[config.mk]
export PLATFORM = asap7
export DESIGN_NAME = branch_resolve_stage
export DESIGN_NICKNAME = d
export VERILOG_FILES = /design/src/rtl/branch_resolve_stage.sv
export SDC_FILE = /design/constraint.sdc
export NUM_CORES = 1
export LEC_CHECK = 0
export CORE_MARGIN = 1
export CORE_UTILIZATION = 52
export CORNER = BC
export CTS_CLUSTER_DIAMETER = 25
export DETAILED_ROUTE_END_ITERATION = 16
export DONT_BUFFER_PORTS = 1
export HOLD_SLACK_MARGIN = 6.0
export PLACE_DENSITY = 0.74
export SLEW_MARGIN = 20
export SYNTH_ARGS = -nofsm -noshare
export SYNTH_HDL_FRONTEND = slang
export SYNTH_SLANG_ARGS = --single-unit
[constraint.sdc]
# times in ps, capacitances in fF
create_clock -name clk -period 380 [get_ports clk]
set_input_delay 19 -clock clk [delete_from_list [all_inputs] [get_ports clk]]
set_output_delay 19 -clock clk [all_outputs]
set_load 0.5 [all_outputs]
[src/rtl/branch_resolve_stage.sv]
// -----------------------------------------------------------------------------
// branch_resolve_stage
//
// Sits directly behind the ALU comparator. For every accepted instruction it
// makes the register writeback decision (ALU, conditional move, link), resolves
// branches and jumps, and sequences the architectural delay slot before issuing
// a single-cycle PC redirect to fetch. It also keeps saturating statistics of
// branches seen and branches taken.
//
// Parameters
//   RESET_PC  value driven on redirect_pc out of reset
//   CNT_W     width of the saturating statistics counters
//
// Ports
//   clk, reset_n        rising-edge clock, asynchronous active-low reset
//   in_valid, in_ready  upstream handshake; in_ready depends on state only
//   op                  class: 0 ALU, 1 branch, 2 branch-and-link,
//                       3 conditional move, 4 jump, 5-7 behave as ALU
//   cond_flag           comparator flag, only bit 0 is used
//   result, rd          writeback data and destination register
//   pc, offset          instruction address and branch word offset
//   wb_en/addr/data     registered register-file write, one cycle per accept
//   redirect_valid/pc   registered one-cycle fetch redirect
//   branch_cnt          branches/jumps accepted outside a delay slot
//   taken_cnt           those of them that were taken
// -----------------------------------------------------------------------------
module branch_resolve_stage #(
    parameter logic [31:0] RESET_PC = 32'h0000_0000,
    parameter int          CNT_W    = 16
) (
    input  logic             clk,
    input  logic             reset_n,
    input  logic             in_valid,
    output logic             in_ready,
    input  logic [2:0]       op,
    input  logic [3:0]       cond_flag,
    input  logic [31:0]      result,
    input  logic [4:0]       rd,
    input  logic [31:0]      pc,
    input  logic [15:0]      offset,
    output logic             wb_en,
    output logic [4:0]       wb_addr,
    output logic [31:0]      wb_data,
    output logic             redirect_valid,
    output logic [31:0]      redirect_pc,
    output logic [CNT_W-1:0] branch_cnt,
    output logic [CNT_W-1:0] taken_cnt
);

    // SLOT_WB is the cycle in which the delay slot's writeback is presented;
    // the redirect follows it so that fetch never sees the redirect before the
    // slot has retired.
    typedef enum logic [1:0] {
        S_IDLE,
        S_SLOT,
        S_SLOT_WB,
        S_REDIR
    } state_t;

    localparam logic [CNT_W-1:0] CNT_ONE = {{(CNT_W-1){1'b0}}, 1'b1};
    localparam logic [CNT_W-1:0] CNT_MAX = {CNT_W{1'b1}};

    state_t      state, state_next;
    logic [31:0] pending_pc;

    logic        accept;
    logic        is_branch, is_link, is_cmov, is_jump, is_transfer, is_taken;
    logic        count_transfer;
    logic [31:0] target;

    logic        sel_en;
    logic [4:0]  sel_addr;
    logic [31:0] sel_data;

    assign in_ready = (state == S_IDLE) || (state == S_SLOT);
    assign accept   = in_valid && in_ready;

    // Decode; classes 5-7 fall through to the ALU writeback path.
    assign is_branch   = (op == 3'd1) || (op == 3'd2);
    assign is_link     = (op == 3'd2);
    assign is_cmov     = (op == 3'd3);
    assign is_jump     = (op == 3'd4);
    assign is_transfer = is_branch || is_jump;
    assign is_taken    = is_jump || (is_branch && cond_flag[0]);

    // Wraps silently modulo 2^32.
    assign target = pc + 32'd4 + {{14{offset[15]}}, offset, 2'b00};

    // Only transfers accepted in IDLE are real; one sitting in a delay slot
    // neither redirects nor counts.
    assign count_transfer = accept && is_transfer && (state == S_IDLE);

    // Writeback selection.
    always_comb begin
        // NOTE: every signal assigned here gets a default first, so no path
        // leaves it unassigned and no latch is inferred.
        sel_en   = 1'b0;
        sel_addr = rd;
        sel_data = result;
        if (is_link) begin
            sel_en   = 1'b1;
            sel_addr = 5'd31;
            sel_data = pc + 32'd8;
        end else if (is_cmov) begin
            sel_en   = cond_flag[0];
        end else if (!is_transfer) begin
            sel_en   = 1'b1;
        end
        // Register 0 is hard-wired; never write it.
        if (sel_addr == 5'd0) begin
            sel_en = 1'b0;
        end
    end

    // Next-state logic.
    always_comb begin
        state_next = state;
        unique case (state)
            S_IDLE:    if (accept && is_taken) state_next = S_SLOT;
            S_SLOT:    if (accept)             state_next = S_SLOT_WB;
            S_SLOT_WB:                         state_next = S_REDIR;
            S_REDIR:                           state_next = S_IDLE;
            default:                           state_next = S_IDLE;
        endcase
    end

    // NOTE: all state below uses non-blocking assignments so every register
    // samples the pre-edge values, independent of statement order.
    always_ff @(posedge clk or negedge reset_n) begin
        if (!reset_n) begin
            state <= S_IDLE;
        end else begin
            state <= state_next;
        end
    end

    // Pending target is captured only for a taken transfer outside a slot.
    always_ff @(posedge clk or negedge reset_n) begin
        if (!reset_n) begin
            pending_pc <= 32'd0;
        end else if (count_transfer && is_taken) begin
            pending_pc <= target;
        end
    end

    // Writeback outputs: strobe lasts one cycle, address/data follow accepts.
    always_ff @(posedge clk or negedge reset_n) begin
        if (!reset_n) begin
            wb_en   <= 1'b0;
            wb_addr <= 5'd0;
            wb_data <= 32'd0;
        end else begin
            wb_en <= accept && sel_en;
            if (accept) begin
                wb_addr <= sel_addr;
                wb_data <= sel_data;
            end
        end
    end

    // Redirect outputs: redirect_pc holds its value outside the redirect cycle.
    always_ff @(posedge clk or negedge reset_n) begin
        if (!reset_n) begin
            redirect_valid <= 1'b0;
            redirect_pc    <= RESET_PC;
        end else begin
            redirect_valid <= (state_next == S_REDIR);
            if (state_next == S_REDIR) begin
                redirect_pc <= pending_pc;
            end
        end
    end

    // Saturating statistics counters.
    always_ff @(posedge clk or negedge reset_n) begin
        if (!reset_n) begin
            branch_cnt <= '0;
            taken_cnt  <= '0;
        end else if (count_transfer) begin
            if (branch_cnt != CNT_MAX) begin
                branch_cnt <= branch_cnt + CNT_ONE;
            end
            if (is_taken && (taken_cnt != CNT_MAX)) begin
                taken_cnt <= taken_cnt + CNT_ONE;
            end
        end
    end

endmodule

# After elaboration in Yosys (flattened, before gate mapping)
# Index checks and enable logic that the tools add are counted.
word_totals:
  ff_bits: 137
  in_bits: 95
  output_inout_bits: 104
  word_cells: 49
op_classes:
  addsub: 5
  eq_ne: 10
  muxes: 9
  n_reduce_logical: 16
ops:
  columns: ["cell", "count"]
  rows:
  - ["16-bit by 1-bit adder with 16-bit output, second input constant", 2]
  - ["32-bit by 3-bit adder with 32-bit output, second input constant", 1]
  - ["32-bit adder", 1]
  - ["32-bit by 4-bit adder with 32-bit output, second input constant", 1]
  - ["32-bit two-way mux", 1]
  - ["16-bit inequality test, second input constant", 2]
  - ["1-bit logical AND", 8]
  - ["2-bit case mux with 4 select lines", 1]
  - ["2-bit equality test, second input constant", 3]
  - ["3-bit by 2-bit equality test with 1-bit output, second input constant", 2]
  - ["5-bit zero test", 1]
  - ["5-bit two-way mux", 1]
  - ["1-bit logical OR", 4]
  - ["1-bit two-way mux", 4]
  - ["2-bit two-way mux", 2]
  - ["2-bit AND reduction", 2]
  - ["3-bit by 1-bit equality test with 1-bit output, second input constant", 1]
  - ["3-bit equality test, second input constant", 1]
  - ["2-bit by 1-bit equality test with 1-bit output, second input constant", 1]
  - ["2-bit zero test", 1]

# Depth between registers and ports, before layout
# Gate-level depths: netlist (run 1).
depth:
  ltp_word: 8
  ltp_mapped: 11
  depth_no_buf: 10

# Least setup slack after synthesis (run 1)
# OpenSTA, ideal clock, no wires.
synth_timing:
  path_type: "input to register"
  from: "input pc[15]"
  to: "register pending_pc[31]"
  setup_time_ps: 14.8
  t_arrival_ps: 284.6
  required_time_ps: 365.2
  slack_ps: 80.6
  cell_stages: 11
  n_path_buf: 1
  cell_sequence: "BUFx2 > NAND2x1 > INVx1 > FAx1 > INVx1 > AO32x1 > OA21x2 > AO221x1 > AO211x2 > AO211x2 > OA211x2"
synth_via:
  elab_chain_len: 2
synth_lines:
  columns: ["item", "line_no", "rtl"]
  rows:
  - ["start: declaration", "39", "input logic [31:0] pc,"]
  - ["32-bit by 3-bit adder with 32-bit output", "87", "assign target = pc + 32'd4 + {{14{offset[15]}}, offset, 2'b00};"]
  - ["32-bit adder", "87", null]
  - ["end signal: assignment", "142", "pending_pc <= target;"]
  - ["end: declaration", "64", "logic [31:0] pending_pc;"]
# Every way passes these cells.
# A chain may end at the register's enable or synchronous reset.

# Final worst setup path (run 1)
layout_timing:
  from: "register state[1]"
  to: "register taken_cnt[10]"
layout_via:
  elab_chain_len: 6
  word_cells_on_any_way: 7
  cone_classes: "eq/ne (1); reduce/logical (6)"
layout_lines:
  columns: ["item", "line_no", "rtl"]
  rows:
  - ["start: declaration", "63", "state_t state, state_next;"]
  - ["start signal: assignment", "133", "state <= state_next;"]
  - ["2-bit by 1-bit equality test with 1-bit output or 2-bit zero test (tied branches)", "75, 91", null]
  - ["1-bit logical OR", "75", "assign in_ready = (state == S_IDLE) || (state == S_SLOT);"]
  - ["1-bit logical AND", "76", "assign accept = in_valid && in_ready;"]
  - ["1-bit logical AND", "91", "assign count_transfer = accept && is_transfer && (state == S_IDLE);"]
  - ["1-bit logical AND (*)", "91", null]
  - ["2-bit AND reduction (no line) (*)", null, null]
  - ["end signal: assignment", "184", "taken_cnt <= taken_cnt + CNT_ONE;"]
  - ["end: declaration", "47", "output logic [CNT_W-1:0] taken_cnt"]
# Mark *: on every way between the ends. The rest lies on a longest branch, timed or not.

==> run metrics, run 1 <==
status=complete, no violations; synthesized area=150 sq um; Hold Slack=7.27 ps; hold path cells=5; core area=283 sq um; die height=19.0 um; worst hold path type=input port to register; Req. time, crit path=428 ps; total power=0.00246 W; hold buffers post-CTS=214; minimum clock period=278 ps; via count=11.9k; clock sinks=137; FF+latch count, synth=137; Max VDD drop=5610 uV; nets@finish=1539; dpl cell area=155 sq um; Die X-Extent=19.0 um; Die ar.=360 sq um; CTS clk-pin slew, worst paths=12 ps; Synth top area share=34.6%; htree depth=4; post-DP HPWL=2550 um; max cap viols=0; sequential area share after synthesis=34.6%; M3 routed WL=1830 um; Synth cell types=44; post-route setup slack=102 ps; Sum Neg Setup Slack=0 ps; Worst Hold Endpoint=pending_pc[20]; r2r startpoint=state[1]; DRC=0; Slew Limit Fails=0; post-route cell area=176 sq um; clock latency on the worst-skew pair=63 ps; total global-route track usage=12.3%; fmax=3600 MHz; drt pass-1 iters=4; Critical Path Sink Type=register; ANT nets after route=0; most frequent cells after synthesis=INVx1 (144), DFFASRHQNx1 (137), NAND2x1 (85), OA21x2 (71), XNOR2x2 (68); post-DR vias/cell=7.54; final setup fails=0; Slowest Stage Delay on Critical Path=53 ps; crit path cell chain=AND2x2 > NAND2x1 > AOI21x1 > OAI21x1 > OR4x1 > OR2x2 > XNOR2x1; Final Skew=3.55 ps; starting density of the core=53.0%; r2r setup slk=102 ps; largest net degree at the start of global routing=85; DRT iter0 DRCs=350; post-synth top area cell=DFFASRHQNx1; Routability Congestion=0.569; kind of critical path=register to register; routed length per instance=2.33 um; final worst path period share=73.0%; port bufs=0; post-synthesis cell count=1129; top cells by area, synth=DFFASRHQNx1 (35%), XNOR2x2 (7.3%), NAND2x1 (5.0%), OA21x2 (4.8%), INVx1 (4.2%); Final Hold Fails=0; Slew headroom=35.3%; Reg2Reg Capture Point=taken_cnt[10]; Synth-to-Final Area Change=17.7%; Yosys warnings=1; startpoint types=register; syn_area_per_cell=0.133 sq um; first-pass GRT wire length=5650 um; Synth async-reset ratio=100%; most common cell in the netlist=INVx1; Reg2Reg Depth=7; TritonCTS Buffers=17; worst hold start=pc[20]; I/O pin cnt=199; vias in the first global route=10.8k; M2 wire length=1190 um; M4 wire len=462 um; Crit path arrival time=326 ps; Clock Path Buffers=2; clock root buffer=BUFx4; Static Leak=99.9 nW; Setup WS pre-CTS=108 ps; unrepaired setup endpoints after global routing=no; layout cell share with drive strength beyond 1=39.8%; slowest CP cell=DFFASRHQNx1; Worst Tran Pin Value=207 ps; Rows=62; setup repair bufs after CTS=0; CTS tree=done; n_diodes=0; Remaining Overflow, GRT=0; Post-synth top flop=DFFASRHQNx1; power density over cell area=14000 mW/mm^2; final WL=3670 um; peak fanout along the critical path=15
## power by group
part	total, W	switching [W]	internal (W)
Combinational	0.000955	0.000445	0.000511
Clock	0.000569	0.000245	0.000324
Sequential	0.000940	0.000124	0.000817
Total	0.00246	0.000813	0.00165
## layer usage
metal  vias to the layer above  share of wire (%)  global-route usage, %
M5                           0                5.1                   4.08
M1                        4316                  -                      -
M6                           0                  0                      0
M3                         934                 50                   25.6
M2                        6473                 33                   26.2
M4                         188                 13                   4.13
M7                           -                  0                      0
## cells by family (layout without fill, tap and decap cells)
group | count (synthesis) | in the layout | share of synthesized area, %
AO/OA/AOI/OAI | 276 | 276 | 21.6
XOR/XNOR | 101 | 101 | 10.9
flip-flops | 137 | 137 | 34.6
adder cells (fa/ha/maj) | 7 | 7 | 0.710
buffers and inverters | 214 | 404 | 7.83
other | 1 | 137 | 0.0292
AND/OR/NAND/NOR | 393 | 393 | 24.4
## layout by cell type (no fill, tap or decap), types with 12 or more instances in the layout
cell         synthesis  final
AOI211x1            14     14
BUFx2               61    217
DFFASRHQNx1        137    137
AO32x1              12     12
AND4x1              24     24
XNOR2x2             68     68
OR2x2               42     42
AOI21x1             22     22
OR4x1               30     30
XOR2x2              26     26
INVx1              144    143
NAND2x1             85     85
OA21x2              71     71
OR3x1               47     47
AO21x1              61     61
BUFx10               0     16
NOR2x1              36     36
AND3x1              47     47
OA211x2             33     33
TIEHIx1              1    137
AND2x2              57     57
OAI21x1             26     26
## worst max-delay path, delay by kind of cell, from the launching register on
family,cells,cell delay (ps)
flip-flops,1,53
AO/OA/AOI/OAI,2,101
XOR/XNOR,1,9
AND/OR/NAND/NOR,4,89
## per-stage QoR
stage	utilization, %	instances
6_report	62.4	1579
5_1_grt	62.4	1579
4_1_cts	62.3	1575
3_5_place_dp	54.8	1329
3_3_place_gp	54.8	1329
2_1_floorplan	-	1265
## sequential cells by signal (all words and copies together), names as in the netlist
signal	cells
redirect_pc	32
wb_addr	5
wb_en	1
branch_cnt	16
state	2
pending_pc	32
wb_data	32
redirect_valid	1
taken_cnt	16
## worst max path at each step
stage	start	to	slack (ps)	depth (start not counted)
6_report	state[1]	taken_cnt[10]	102	7
5_1_grt	state[1]	taken_cnt[10]	93	7
4_1_cts	state[1]	taken_cnt[10]	105	7
3_5_place_dp	state[1]	taken_cnt[10]	108	7
3_3_place_gp	state[1]	taken_cnt[10]	110	7
2_1_floorplan	pc[15]	pending_pc[31]	81	11
## layout make-up
cell class              count  area [sq um]
clock buffers              21          4.14
tie cells                 137          5.99
repair buffers            228          17.0
fillers                  1457           106
inverters                 144          6.31
flip-flops and latches    137          51.9
well taps                 124          3.62
multi-input cells         777          86.2
clock inverters            11          1.22
Note: power is estimated with default switching activity, not from simulation.
==> run 2, diff against run 1 <==
==> constraint.sdc (replaced) <==
# times in ps, capacitances in fF
create_clock -name clk -period 280 [get_ports clk]
set_input_delay 14 -clock clk [delete_from_list [all_inputs] [get_ports clk]]
set_output_delay 14 -clock clk [all_outputs]
set_load 0.5 [all_outputs]
==> run 2 against run 1 <==
Clock skew up 0.77 ps. Sequential share of layout area fell by 0.73 points. Sequential power rose by 36%. Sequential cell count stayed put. Total power grew 37%. First-iteration DRC count grew 0.57%. Critical path depth is the same.
==> run metrics, run 2 (same netlist as run 1, synthesis figures left out) <==
Reg2Reg Capture Point=taken_cnt[10]; layout cell share with drive strength beyond 1=42.0%; minimum clock period=261 ps; worst hold path type=input port to register; CTS tree=done; via count=12.2k; Req. time, crit path=328 ps; max cap viols=0; clock power share=21.7%; n_diodes=0; ANT nets after route=0; number of fill cells=1382; r2r startpoint=taken_cnt[1]; kind of critical path=register to register; power density over cell area=18600 mW/mm^2; starting density of the core=53.0%; Final Skew=4.32 ps; first-pass GRT wire length=5780 um; htree depth=4; largest net degree at the start of global routing=138; critical path endpoint=taken_cnt[10]; vias in the first global route=11.1k; crit path from=taken_cnt[1]; clock root buffer=BUFx4; CTS clk-pin slew, worst paths=12 ps; slowest CP cell=DFFASRHQNx1; Routability Congestion=0.593; Levels on crit path=7; Slowest Stage Delay on Critical Path=52 ps; core area=283 sq um; Slew Limit Fails=0; TritonCTS Buffers=17; startpoint types=register; drt pass-1 iters=4; clock latency on the worst-skew pair=64 ps; I/O pin cnt=199; post-DP HPWL=2560 um; fmax=3830 MHz; nets@finish=1591; Top Registers=pending_pc: 32 flops, redirect_pc: 32 flops, wb_data: 32 flops; most common library cell in the layout ignoring fill and taps=BUFx2; total power=0.00337 W; DRC=0; Synth-to-Final Area Change=20.7%; Crit path arrival time=309 ps; Clock Path Buffers=2; register area=51.9 sq um; final setup fails=0; Worst Tran Pin Value=178 ps; Die ar.=360 sq um; Die X-Extent=19.0 um; Critical Path Sink Type=register; commonest cells after routing, fill and taps aside=BUFx2 (261), INVx1 (142), DFFASRHQNx1 (137), TIEHIx1 (137), NAND2x1 (84); Crit path max-delay family=simple AND/OR/NAND/NOR gates; clock sinks=137; total global-route track usage=12.5%; Logic pwr share=40.4%; final worst path period share=93.2%; Static Leak=103 nW; routed length per instance=2.30 um; unrepaired setup endpoints after global routing=no; port bufs=0; crit path cell chain=OR4x1 > OR4x1 > OR4x1 > OAI21x1 > OR4x1 > OR2x2 > XNOR2x1; Max VDD drop=8360 uV; Int Pwr=0.00222 W; Switching Fraction=34.0%; most used cell, CP=OR4x1; DRT iter0 DRCs=352; share of power burned in registers=37.9%; Rows=62; final WL=3750 um; peak fanout along the critical path=9; Final Hold Fails=0; Slew headroom=44.4%; Remaining Overflow, GRT=0; sw power=0.00114 W; status=complete, no violations; post-DR vias/cell=7.50; Multi-input gate area=86.3 sq um; die height=19.0 um; Reg2Reg Depth=7; crit path buf inv count=0; r2r setup slk=19 ps; Sum Neg Setup Slack=0 ps
run 2: timing repair:
item / CTS / global route
endpoints found under the setup margin: 0 / 0
setup buffers: 0 / 0
hold endpoints to repair: 210 / 14
hold buffers: 259 / 3
run 2: worst min-delay path by stage:
stage | slack [ps] | endpoint | cells after the start | from
finish | 8 | pending_pc[7] | 4 | pc[5]
global route | 6 | pending_pc[7] | 4 | pc[5]
CTS | 6 | pending_pc[7] | 4 | pc[5]
detailed placement | 5 | wb_data[24] | 0 | reset_n
global placement | 5 | wb_addr[4] | 0 | reset_n
floorplan | -3 | branch_cnt[0] | 0 | reset_n
run 2: area by class of cell:
type	instances	share of cell area [%]
multi-input combinational	777	47.7
sequential	137	28.7
timing repair buffer	280	11.8
inverter	144	3.50
tie	137	3.31
tap	124	2.00
clock buffer	18	1.90
clock inverter	14	1.10
run 2: power groups by stage:
| stage | Clock (W) | Sequential [W] | Combinational [W] |
|---|---|---|---|
| 2_1_floorplan | 0 | 0.00127 | 0.00102 |
| 3_3_place_gp | 0 | 0.00129 | 0.00108 |
| 3_5_place_dp | 0 | 0.00129 | 0.00109 |
| 4_1_cts | 0.000736 | 0.00128 | 0.00134 |
| 5_1_grt | 0.000763 | 0.00129 | 0.00142 |
| 6_report | 0.000731 | 0.00128 | 0.00136 |
run 2: worst min-delay path: stages:
cell and delay, ps:
MAJx2 16, AO32x1 19, XOR2x2 20, AO21x1 13
run 2: through the flow:
step                      setup WS [ps]  area, sq um  hold slack [ps]  std cells  utilization, %
after floorplan                    2.45          156            -2.90       1265               -
after global placement             26.8          156             5.23       1336            55.1
after detailed placement           21.4          156             4.95       1336            55.1
after CTS                          18.5          180             6.12       1627            63.7
after global routing               10.4          181             6.16       1631            63.9
final                              19.0          181             8.33       1631            63.9
run 2: layer usage:
metal | vias to the layer above | global-route usage [%] | wire, um
M7 | - | 0.0933 | 3
M6 | 4 | 0 | 0
M5 | 4 | 4.11 | 190
M4 | 192 | 3.60 | 480
M3 | 1056 | 26.4 | 1870
M2 | 6550 | 27.1 | 1210
M1 | 4420 | - | -
==> run 3, diff against run 2 <==
--- a/config.mk
+++ b/config.mk
@@ -5,6 +5,7 @@
 export SDC_FILE = /design/constraint.sdc
 export NUM_CORES = 1
 export LEC_CHECK = 0
+export ABC_AREA = 1
 export CORE_MARGIN = 1
 export CORE_UTILIZATION = 52
 export CORNER = BC
==> run 3 against run 2 <==
Non-clock buffer count rose by 73. Sequential share of layout area decreased by 2.4 points. Highest routed layer is now M5. Worst hold slack worse by 1.3 ps. Total power up 17%. Synthesized cell count increased by 11%. Die area increased by 5.5%. Combinational power rose by 35%. Critical path depth grew 4. Clock skew increased by 0.24 ps.
==> run metrics, run 3 <==
Static Leak=107 nW; post-DP HPWL=2440 um; M3 routed WL=1780 um; Die X-Extent=19.5 um; number of fill cells=1539; final core occ=65.5%; Synth-to-Final Area Change=24.1%; synthesized area=159 sq um; status=complete, no violations; final WL=3590 um; CTS clk-pin slew, worst paths=14 ps; core area=301 sq um; startpoint types=register; clock root buffer=BUFx4; Simple-Gate Fraction of Synth Area=26.3%; n_diodes=0; Max VDD drop=5470 uV; register area=51.9 sq um; Top Registers=pending_pc: 32 flops, redirect_pc: 32 flops, wb_data: 32 flops; fmax=3830 MHz; Synth async-reset ratio=100%; Crit path arrival time=310 ps; ANT nets after route=0; minimum clock period=261 ps; Critical Path Sink Type=register; Slew Limit Fails=0; largest net degree at the start of global routing=77; htree depth=4; post-synthesis adder-cell area fraction=0.256%; die height=19.5 um; Setup WS pre-CTS=22.1 ps; clock latency on the worst-skew pair=65 ps; Clock Path Buffers=2; TritonCTS Buffers=17; DRT iter0 DRCs=203; post-synthesis compound-gate area fraction=22.2%; peak fanout along the critical path=8; clock sinks=137; Worst Tran Pin Value=140 ps; kind of critical path=register to register; commonest cells after routing, fill and taps aside=BUFx2 (333), INVx1 (213), NOR2x1 (151); Routability Congestion=0.577; most frequent cells after synthesis=INVx1 (213), NOR2x1 (151), DFFASRHQNx1 (137), NAND2x1 (130), XOR2x2 (88); drt pass-1 iters=4; top cells by area, synth=DFFASRHQNx1 (33%), XOR2x2 (8.9%), NOR2x1 (8.3%), NAND2x1 (7.1%), OAI21x1 (6.3%); final setup fails=0; first-pass GRT wire length=5640 um; post-synth top area cell=DFFASRHQNx1; dpl cell area=167 sq um; setup repair bufs after CTS=0; Multi-input gate area=94.0 sq um; final worst path period share=93.3%; Final Skew=4.56 ps; DRC=0; layout cell share with drive strength beyond 1=35.4%; CTS tree=done; vias in the first global route=11.4k; post-synthesis cell count=1249; unrepaired setup endpoints after global routing=no; hold buffers post-CTS=306; post-route setup slack=18.9 ps; Sum Neg Setup Slack=0 ps; Synth top area share=32.6%; Die ar.=380 sq um; Slew headroom=56.3%; I/O pin cnt=199; Synth cell types=42; r2r setup slk=19 ps; power density over cell area=19900 mW/mm^2; largest family of logic cells by synthesized area=simple AND/OR/NAND/NOR gates; post-route cell area=198 sq um; total global-route track usage=11.5%; worst hold path type=input port to register; Rows=64; post-DR vias/cell=6.52; most common library cell in the layout ignoring fill and taps=BUFx2; Remaining Overflow, GRT=0; most common cell in the netlist=INVx1; sequential area share after synthesis=32.6%; max cap viols=0; syn_area_per_cell=0.127 sq um; Yosys warnings=1; nets@finish=1812; M2 wire length=1270 um; M4 wire len=394 um; port bufs=0; Post-synth top flop=DFFASRHQNx1; FF+latch count, synth=137; post-synthesis xor/xnor area fraction=10.3%; routed length per instance=1.94 um; Req. time, crit path=329 ps; via count=12.1k; Final Hold Fails=0; starting density of the core=52.8%
[run 3: metrics by stage]
stage	total power, W	std cells	hold slack [ps]
3_3_place_gp	0.00279	1488	4.97
2_1_floorplan	0.00266	1385	-2.90
5_1_grt	0.00408	1856	6.02
3_5_place_dp	0.00280	1488	5.00
4_1_cts	0.00390	1826	-6.10
6_report	0.00393	1856	6.99
[run 3: worst paths after layout]
check,from,to,cells past startpoint
setup / recovery,taken_cnt[1],taken_cnt[9],11
min in group asynchronous,reset_n,redirect_pc[23],7
setup reg to reg,taken_cnt[1],taken_cnt[9],11
hold / removal,cond_flag[0],pending_pc[26],6
hold reg to reg,pending_pc[8],pending_pc[8],1
max in group asynchronous,reset_n,pending_pc[5],9
[run 3: cell families after synthesis]
| group | after synthesis |
|---|---|
| and+or+nand+nor | 427 |
| AOI/OAI and AO/OA | 320 |
| buffers and inverters | 260 |
| DFF | 137 |
| xor gates and xnor gates | 102 |
| adders and majority gates | 2 |
| other | 1 |
[run 3: report_power, final]
| group | switching [W] | total [W] | internal, W |
|---|---|---|---|
| Clock | 0.000351 | 0.000730 | 0.000378 |
| Sequential | 0.000212 | 0.00137 | 0.00115 |
| Combinational | 0.000911 | 0.00184 | 0.000928 |
| Total | 0.00147 | 0.00393 | 0.00246 |
[run 3: area by class of cell]
| class | count | share of cell area, % |
|---|---|---|
| inverters | 218 | 4.88 |
| clock inverters | 14 | 0.901 |
| repair buffers | 353 | 13.7 |
| tie cells | 137 | 3.03 |
| clock buffers | 18 | 1.74 |
| well taps | 128 | 1.89 |
| multi-input cells | 851 | 47.6 |
| flip-flops and latches | 137 | 26.3 |
[run 3: worst max-delay path: stages (launching register included)]
cell         delay (ps)
DFFASRHQNx1          49
NOR2x1               16
NAND2x1              12
NOR2x1               17
AND4x2               34
NAND3x1              18
NOR3x2               12
NAND2x1              12
OAI21x1              32
BUFx6f               23
NAND2x1               8
NAND2x1               8
[run 3: routing by layer]
layer	GRT usage (%)	vias up	part of all wire (%)
M1	-	4737	-
M2	25.2	6488	35
M3	23.4	725	50
M4	4.03	146	11
M5	3.46	0	4.0
M6	0	0	0
M7	0	-	0
